--- src/rtl/display_pkg.sv ---
// Shared types and helpers for the multiplexed display scanner.
// Digit codes are 4-bit BCD nibbles; enables are one-hot, digit 0 rightmost.
package display_pkg;

    localparam int MAX_DIGITS = 8;

    typedef logic [3:0] bcd_digit_t;

    function automatic logic [MAX_DIGITS-1:0] onehot(input logic [2:0] sel);
        return MAX_DIGITS'(1) << sel;
    endfunction

endpackage

--- src/rtl/slot_timer.sv ---
// Digit-slot timer: cnt runs 0..DIV-1 inside a slot, idx selects the digit.
// frame_end marks the last cycle of the last slot, i.e. the frame boundary edge.
module slot_timer #(
    parameter int DIV    = 50000,
    parameter int DIGITS = 4,
    parameter int CNT_W  = (DIV > 1) ? $clog2(DIV) : 1,
    parameter int IDX_W  = (DIGITS > 1) ? $clog2(DIGITS) : 1
) (
    input  logic             clk,
    input  logic             rst,
    output logic [CNT_W-1:0] cnt,
    output logic [IDX_W-1:0] idx,
    output logic             frame_end
);

    localparam logic [CNT_W-1:0] CNT_LAST = CNT_W'(DIV - 1);
    localparam logic [IDX_W-1:0] IDX_LAST = IDX_W'(DIGITS - 1);

    logic slot_end;

    assign slot_end  = (cnt == CNT_LAST);
    assign frame_end = slot_end && (idx == IDX_LAST);

    always_ff @(posedge clk) begin
        if (rst) begin
            cnt <= '0;
            idx <= '0;
        end else if (slot_end) begin
            cnt <= '0;
            idx <= (idx == IDX_LAST) ? '0 : idx + 1'b1;
        end else begin
            cnt <= cnt + 1'b1;
        end
    end

endmodule

--- src/rtl/display_scanner.sv ---
// Time-multiplexed BCD display driver with per-slot blanking, leading-zero
// suppression and a frame-synchronous valid/ready load path.
module display_scanner
    import display_pkg::*;
#(
    parameter int DIGITS = 4,
    parameter int DIV    = 50000,
    parameter int BLANK  = 16
) (
    input  logic                  clk,
    input  logic                  rst,
    input  logic [4*DIGITS-1:0]   value_in,
    input  logic                  value_valid,
    output logic                  value_ready,
    input  logic                  lz_blank,
    output logic [3:0]            number,
    output logic [DIGITS-1:0]     digit_en,
    output logic                  frame_done
);

    localparam int CNT_W = (DIV > 1) ? $clog2(DIV) : 1;
    localparam int IDX_W = (DIGITS > 1) ? $clog2(DIGITS) : 1;

    logic [CNT_W-1:0]    cnt;
    logic [IDX_W-1:0]    idx;
    logic                frame_end;

    logic [4*DIGITS-1:0] shadow;
    logic [4*DIGITS-1:0] pending_val;
    logic                pending;
    logic                live;
    logic                xfer;

    bcd_digit_t          digit [DIGITS];
    logic [DIGITS-1:0]   upper_zero;
    logic                lit;
    logic                suppress;
    bcd_digit_t          num_p0;
    logic [DIGITS-1:0]   en_p0;

    slot_timer #(
        .DIV    (DIV),
        .DIGITS (DIGITS),
        .CNT_W  (CNT_W),
        .IDX_W  (IDX_W)
    ) u_timer (
        .clk       (clk),
        .rst       (rst),
        .cnt       (cnt),
        .idx       (idx),
        .frame_end (frame_end)
    );

    // live keeps value_ready low until the first cycle after reset is released
    assign value_ready = live && !pending;
    assign xfer        = value_valid && value_ready;

    // Load path: one value may wait in pending_val; it reaches shadow only at a frame boundary
    always_ff @(posedge clk) begin
        if (rst) begin
            live        <= 1'b0;
            pending     <= 1'b0;
            pending_val <= '0;
            shadow      <= '0;
        end else begin
            live <= 1'b1;
            if (frame_end && pending) begin
                shadow  <= pending_val;
                pending <= 1'b0;
            end else if (xfer) begin
                pending_val <= value_in;
                pending     <= 1'b1;
            end
        end
    end

    always_comb begin
        for (int k = 0; k < DIGITS; k++) begin
            digit[k] = shadow[4*k +: 4];
        end
    end

    // upper_zero[k]: nibbles k..DIGITS-1 are all zero
    always_comb begin
        logic z;
        upper_zero = '0;
        for (int k = 0; k < DIGITS; k++) begin
            z = 1'b1;
            for (int m = k; m < DIGITS; m++) begin
                if (digit[m] != 4'd0) begin
                    z = 1'b0;
                end
            end
            upper_zero[k] = z;
        end
    end

    // Stage p0: slot decode from the current cnt/idx
    assign lit      = (cnt >= CNT_W'(BLANK));
    assign suppress = lz_blank && (idx != '0) && upper_zero[idx];
    assign num_p0   = digit[idx];
    assign en_p0    = (lit && !suppress) ? DIGITS'(onehot(3'(idx))) : '0;

    // Stage p1: registered outputs, one cycle behind cnt/idx
    always_ff @(posedge clk) begin
        if (rst) begin
            number     <= '0;
            digit_en   <= '0;
            frame_done <= 1'b0;
        end else begin
            number     <= num_p0;
            digit_en   <= en_p0;
            frame_done <= frame_end;
        end
    end

endmodule
--- config.mk ---
export PLATFORM = ihp-sg13g2
export DESIGN_NAME = display_scanner
export DESIGN_NICKNAME = d
export VERILOG_FILES = /design/src/rtl/display_pkg.sv /design/src/rtl/slot_timer.sv /design/src/rtl/display_scanner.sv
export SDC_FILE = /design/constraint.sdc
export NUM_CORES = 1
export LEC_CHECK = 0
export BUFFER_PORTS_ARGS = -buffer_cell sg13g2_buf_2
export CORE_MARGIN = 18
export CORE_UTILIZATION = 58
export CTS_CLUSTER_DIAMETER = 30
export DETAILED_ROUTE_END_ITERATION = 6
export PLACE_DENSITY = 0.87
export SKIP_LAST_GASP = 1
export SLEW_MARGIN = 40
export SYNTH_ARGS = -nofsm -noshare
export SYNTH_HDL_FRONTEND = slang
export SYNTH_SLANG_ARGS = --single-unit
--- constraint.sdc ---
create_clock -name clk -period 1.2 [get_ports clk]
set_input_delay 0.3 -clock clk [delete_from_list [all_inputs] [get_ports clk]]
set_output_delay 0.3 -clock clk [all_outputs]
set_load 0.01 [all_outputs]
==> flow_metrics.py, run 1 <==
metrics = {
    "synthesis": {
        "ys_warn_count": 1,
        "netlist-cell-type-count": 26,
        "synthMostInstantiatedCell": "dfrbpq_1",
        "synth_top_area_share_pct": 56.6,
        "synth_cells": 286,
        "netlist_top_cells_area": "dfrbpq_1, a21oi_1, nand2_1",
        "yosysSeqAreaShare_pct": 56.6,
        "synthesis.area_um2": 5280,
        "syn_avg_cell_area_um2": 18.5,
        "ys.flop_type": "dfrbpq_1",
        "synth_common_cells": "dfrbpq_1, nand2_1, a21oi_1, nand4_1, o21ai_1",
        "ys_seq_elements": 61,
        "synth_top_area_cell": "dfrbpq_1",
    },
    "route": {
        "antenna_left": 0,
        "wl_per_cell_um": 22.7,
        "route.metal3.wl_um": 3830,
        "top_layer": "Metal5",
        "drc": 0,
        "num_vias": 2431,
        "viasPerCell": 5.86,
        "firstDrtPassIters": 4,
        "drt-initial-drc-count": 143,
        "dr_wl_metal4_um": 315,
        "wl_metal2_um": 5280,
        "drt_wl_total_um": 9430,
    },
    "run": {
        "cap_violations": 0,
    },
    "global_routing": {
        "grt_pass1_vias": 2383,
        "globalRouteOverflowTotal": 0,
        "track_usage_pct": 7.75,
        "grt_pass1_wl_um": 14700,
        "antenna_found_initial": 0,
        "grt_max_degree": 17,
    },
    "run_status": {
        "status": "finished with violations",
        "violations": "fanout limit",
    },
    "floorplanning": {
        "rows": 25,
        "dieArea_um2": 17300,
        "initial_core_util_pct": 58.8,
        "die_w_um": 131,
        "boundaryPins": 30,
        "coreArea_um2": 8980,
        "dieHeight_um": 131,
        "n_tap_cell": 0,
    },
    "timing": {
        "fin_ws_ns": 0.0427,
        "final.min_clock_period_ns": 1.16,
        "drv_fanout": 1,
        "finalClockSkew_ns": 0.00322,
        "slew_headroom_pct": 89.4,
        "slew_violations": 0,
        "rsz0062_at_grt": "yes",
        "holdWs_ns": 0.139,
        "setup-violations-final": 0,
        "maxClockFrequency_mhz": 864,
        "tightest_slew_ns": 0.265,
        "fin_crit_sh_pct": 96.4,
        "hold_viol": 0,
    },
    "placed_design": {
        "gp_congestion": 0.474,
        "port_buffers": 29,
        "dp_slack_ns": 0.0275,
        "placed_cells": 389,
        "hpwl_um": 6870,
        "placed_cell_area_um2": 6030,
    },
    "clock_tree": {
        "clock_sinks": 61,
        "cts_buffer_depth": 2,
        "htreeDepth": 4,
        "cts_tree": "built",
        "cts_inserted_buffers": 17,
        "cts_root_buf": "buf_4",
        "clk_latency_ns": 0.33,
        "clk_pin_slew_ns": 0.03,
    },
    "power_and_ir_drop": {
        "p_sw_share_pct": 14.6,
        "vdd_ir_drop_max_mv": 7.42,
        "power.leakage_nw": 192,
        "power.density_nw_per_um2": 691,
        "power_mw": 4.50,
        "p_int_mw": 3.85,
        "seqPwrFrac_pct": 62.4,
        "p_clk_share_pct": 34.9,
        "combinationalPowerShare_pct": 2.7,
        "p_sw_mw": 0.659,
    },
    "cells_and_area": {
        "final_cell_area_um2": 6520,
        "fin_nets": 434,
        "synthToLayoutAreaGrowth_pct": 23.5,
        "nFillCells": 398,
        "diodes": 0,
        "final_cells": 415,
        "final_layout_size_suffix_gt1_share_pct": 17.8,
    },
    "critical_path": {
        "crit_chain": "nand4_1 > nor3_2 > buf_2 > buf_8 > nand4_1 > a21oi_1",
        "crit_path_max_fanout": 8,
        "startpoint_type": "flip-flop",
        "crit_type": "flip-flop to flip-flop",
        "path_common_cell": "nand4_1",
        "crit_arrival_ns": 1.36,
        "cp_data_required_time_ns": 1.40,
        "cp_slowest_stage_delay_ns": 0.22,
        "path_buf_inv": 2,
        "slowest_stage": "dfrbpq_1",
        "crit_path_end_kind": "flip-flop",
        "crit_family": "simple AND/OR/NAND/NOR gates",
    },
    "hold_path": {
        "hold_path_class": "primary input to flip-flop",
    },
}
==> path summary, 6_finish.rpt <==
check	startpoint	slack, ns	end	cells after the start
max	u_timer.cnt[1]	0.04	shadow[12]	6
min	value_in[3]	0.14	pending_val[3]	3
max reg2reg	u_timer.cnt[1]	0.04	shadow[12]	6
min reg2reg	u_timer.cnt[0]	0.29	u_timer.cnt[0]	1
==> metrics by stage <==
step / utilization [%] / setup TNS, ns
CTS: 71.7 / 0
global route: 72.6 / -0.306
finish: 72.6 / 0
detailed placement: 67.1 / 0
floorplan: - / 0
global placement: 67.1 / 0
==> cell families after synthesis <==
family	after synthesis	synth area share [%]
buf+inv	27	5.15
simple gates	123	21.5
mux	5	3.23
xor+xnor	15	4.12
flops	61	56.6
compound gates	54	9.28
other cells	1	0.137
==> metal layers <==
layer   vias up  GRT usage [%]
Metal3       77           11.2
Metal2     1095           21.1
Metal4        2              0
Metal5        -              0
Metal1     1257              -
==> worst register-to-register path: stages (launching register included) <==
cell,delay [ns]
dfrbpq_1,0.22
nand4_1,0.18
nor3_2,0.14
buf_2,0.12
buf_8,0.09
nand4_1,0.17
a21oi_1,0.11
==> state kept, by name, summed over array words and instances (netlist names) <==
| name | flops |
|---|---|
| frame_done | 1 |
| digit_en | 4 |
| pending | 1 |
| pending_val | 16 |
| live | 1 |
| u_timer.idx | 2 |
| u_timer.cnt | 16 |
| shadow | 16 |
| number | 4 |
==> what timing repair did <==
action | in CTS | in global routing
resized for setup | 0 | 8
pin swaps | 1 | 3
endpoints found under the setup margin | 1 | 19
setup buffers | 0 | 6
hold buffers | 0 | 0
hold endpoints to repair | 0 | 0
cloned | 0 | 0
==> power by group through the flow <==
stage          sequential (mW)  clock (mW)  combinational (mW)
2_1_floorplan             2.83           0              0.0725
3_5_place_dp              2.84           0               0.113
6_report                  2.81        1.57               0.121
3_3_place_gp              2.83           0               0.111
4_1_cts                   2.81        1.59               0.116
5_1_grt                   2.81        1.70               0.137
==> layout by cell type (no fill, tap or decap) <==
master    synthesis  layout
nor2_2           10      10
nor2b_2           0       1
a21oi_1          34      34
inv_1             5       8
nor3_2            1       1
nor4_1           10       9
dfrbpq_2          0       1
and2_1            6       5
buf_1            11      30
and3_1            1       1
o21ai_1          20      20
nand3_1           9       9
and2_2            0       1
tiehi             1      61
buf_2             4      38
nor2b_1           4       3
and4_1            3       3
mux2_1            1       1
nor4_2            1       2
nand2_1          41      41
buf_8             3      18
xor2_1            5       5
xnor2_1          10      10
buf_4             4       2
dfrbpq_1         61      60
nor3_1            7       7
nor2_1           10      10
mux4_1            4       4
nand4_1          20      20
==> final cells by class <==
class / count / area, um^2 / share of cell area (%)
clock inverters: 3 / 16.3 / 0.250
inverters: 5 / 27.2 / 0.417
tie cells: 61 / 443 / 6.79
clock buffers: 17 / 392 / 6.01
multi-input cells: 197 / 2030 / 31.1
repair buffers: 71 / 624 / 9.57
flip-flops and latches: 61 / 2990 / 45.8
(Power assumes the default switching activity.)
==> run 2, diff against run 1 <==
--- a/config.mk
+++ b/config.mk
@@ -6,11 +6,14 @@
 export NUM_CORES = 1
 export LEC_CHECK = 0
 export BUFFER_PORTS_ARGS = -buffer_cell sg13g2_buf_2
+export CORE_ASPECT_RATIO = 0.9
 export CORE_MARGIN = 18
-export CORE_UTILIZATION = 58
+export CORE_UTILIZATION = 60
+export CTS_BUF_LIST = sg13g2_buf_8
 export CTS_CLUSTER_DIAMETER = 30
 export DETAILED_ROUTE_END_ITERATION = 6
-export PLACE_DENSITY = 0.87
+export PLACE_DENSITY = 0.9
+export REMOVE_ABC_BUFFERS = 1
 export SKIP_LAST_GASP = 1
 export SLEW_MARGIN = 40
 export SYNTH_ARGS = -nofsm -noshare
==> run 2 against run 1 <==
Against the previous run:
- the flow still finishes with violations (fanout limit)
- final cell count fell by 1.2%
- via count increased by 3.5%
- utilization is 3.5 points higher
- die area down 2.4%
- critical endpoint is now u_timer.cnt[15]
==> flow_metrics.py, run 2 (synthesis results as in run 1) <==
metrics = {
    "power_and_ir_drop": {
        "p_int_mw": 3.88,
        "power.density_nw_per_um2": 698,
        "p_clk_share_pct": 35.3,
        "power.leakage_nw": 167,
        "power_mw": 4.55,
        "seqPwrFrac_pct": 61.9,
        "vdd_ir_drop_max_mv": 6.93,
        "p_sw_share_pct": 14.7,
        "p_sw_mw": 0.669,
        "combinationalPowerShare_pct": 2.8,
    },
    "clock_tree": {
        "clk_latency_ns": 0.22,
        "cts_buffer_depth": 2,
        "cts_inserted_buffers": 17,
        "clk_pin_slew_ns": 0.03,
        "cts_root_buf": "buf_8",
        "cts_tree": "built",
        "htreeDepth": 4,
        "clock_sinks": 61,
    },
    "floorplanning": {
        "coreArea_um2": 8550,
        "boundaryPins": 30,
        "n_tap_cell": 0,
        "dieHeight_um": 125,
        "rows": 23,
        "initial_core_util_pct": 61.7,
        "die_w_um": 135,
        "dieArea_um2": 16900,
    },
    "timing": {
        "drv_fanout": 1,
        "fin_crit_sh_pct": 99.4,
        "finalClockSkew_ns": 0.00373,
        "final.min_clock_period_ns": 1.19,
        "slew_headroom_pct": 86.6,
        "tightest_slew_ns": 0.337,
        "holdWs_ns": 0.245,
        "slew_violations": 0,
        "setup-violations-final": 0,
        "hold_viol": 0,
        "maxClockFrequency_mhz": 838,
    },
    "placed_design": {
        "placed_cells": 388,
        "gp_congestion": 0.470,
        "hpwl_um": 7040,
        "port_buffers": 29,
    },
    "cells_and_area": {
        "largestRegisters": "pending_val (16), shadow (16), u_timer.cnt (16)",
        "fin_nets": 429,
        "nFillCells": 358,
        "mostFrequentLayoutCells": "tiehi, dfrbpq_1, nand2_1",
        "synthToLayoutAreaGrowth_pct": 23.4,
        "layout_commonest_cell": "tiehi",
        "final_cells": 410,
        "final_layout_size_suffix_gt1_share_pct": 20.0,
        "diodes": 0,
    },
    "run": {
        "cap_violations": 0,
    },
    "route": {
        "viasPerCell": 6.14,
        "wl_metal2_um": 5220,
        "firstDrtPassIters": 4,
        "num_vias": 2517,
        "route.metal3.wl_um": 4260,
        "drt_wl_total_um": 10500,
        "drc": 0,
        "drt-initial-drc-count": 171,
        "antenna_left": 0,
        "dr_wl_metal4_um": 964,
        "wl_per_cell_um": 25.5,
    },
    "run_status": {
        "status": "finished with violations",
        "violations": "fanout limit",
    },
    "hold_path": {
        "hold_path_class": "primary input to flip-flop",
    },
    "critical_path": {
        "cp_data_required_time_ns": 1.31,
        "crit_type": "flip-flop to flip-flop",
        "crit_arrival_ns": 1.30,
        "startpoint_type": "flip-flop",
        "crit_path_max_fanout": 6,
        "crit_path_end_kind": "flip-flop",
    },
    "global_routing": {
        "grt_pass1_vias": 2528,
        "grt_max_degree": 17,
        "track_usage_pct": 8.59,
        "antenna_found_initial": 0,
        "grt_pass1_wl_um": 15800,
        "globalRouteOverflowTotal": 0,
    },
}
run 2: cell type report:
type | instances | area (um^2) | share of cell area (%)
repair buffers | 66 | 581 | 8.91
clock inverters | 3 | 16.3 | 0.251
tie cells | 61 | 443 | 6.79
inverters | 5 | 27.2 | 0.418
multi-input cells | 197 | 2050 | 31.5
clock buffers | 17 | 401 | 6.15
flip-flops and latches | 61 | 3000 | 46.0
run 2: path summary, 6_finish.rpt:
check | from | to | slack (ns) | cells past startpoint
worst max-delay path | u_timer.cnt[8] | u_timer.cnt[15] | 0.007 | 4
worst min-delay path | value_in[10] | pending_val[10] | 0.25 | 3
worst max register to register | u_timer.cnt[8] | u_timer.cnt[15] | 0.007 | 4
worst min register to register | u_timer.cnt[0] | u_timer.cnt[0] | 0.30 | 1
run 2: worst max-delay path, stage by stage, from the launching register on:
cell	delay, ns
dfrbpq_1	0.25
nand4_1	0.34
nor4_1	0.29
xnor2_1	0.14
nor2_1	0.05
run 2: timing repair:
item	CTS	global route
resized for setup	0	21
hold endpoints to repair	0	0
setup buffers	0	2
setup endpoints to repair	2	32
pin swaps	0	7
hold buffers	0	0
run 2: power by group through the flow:
stage	Combinational, mW	Sequential [mW]	Clock [mW]
floorplan	0.0581	2.83	0
global placement	0.115	2.83	0
detailed placement	0.118	2.84	0
CTS	0.123	2.81	1.61
global route	0.145	2.82	1.70
finish	0.129	2.82	1.60
run 2: metal layers:
metal | up-vias | track usage (%)
Metal4 | 2 | 0.993
Metal3 | 141 | 13.0
Metal1 | 1244 | -
Metal5 | - | 0
Metal2 | 1130 | 21.4
run 2: through the flow:
stage	util, %	instance area (um^2)	worst slack [ns]	setup TNS, ns
after floorplan	-	5470	-0.267	-7.27
after detailed placement	70.3	6010	0.00992	0
after global routing	76.2	6520	-0.0504	-0.0993
after global placement	70.3	6010	0.106	0
final	76.2	6520	0.00701	0
after CTS	75.1	6430	-0.0155	-0.0304
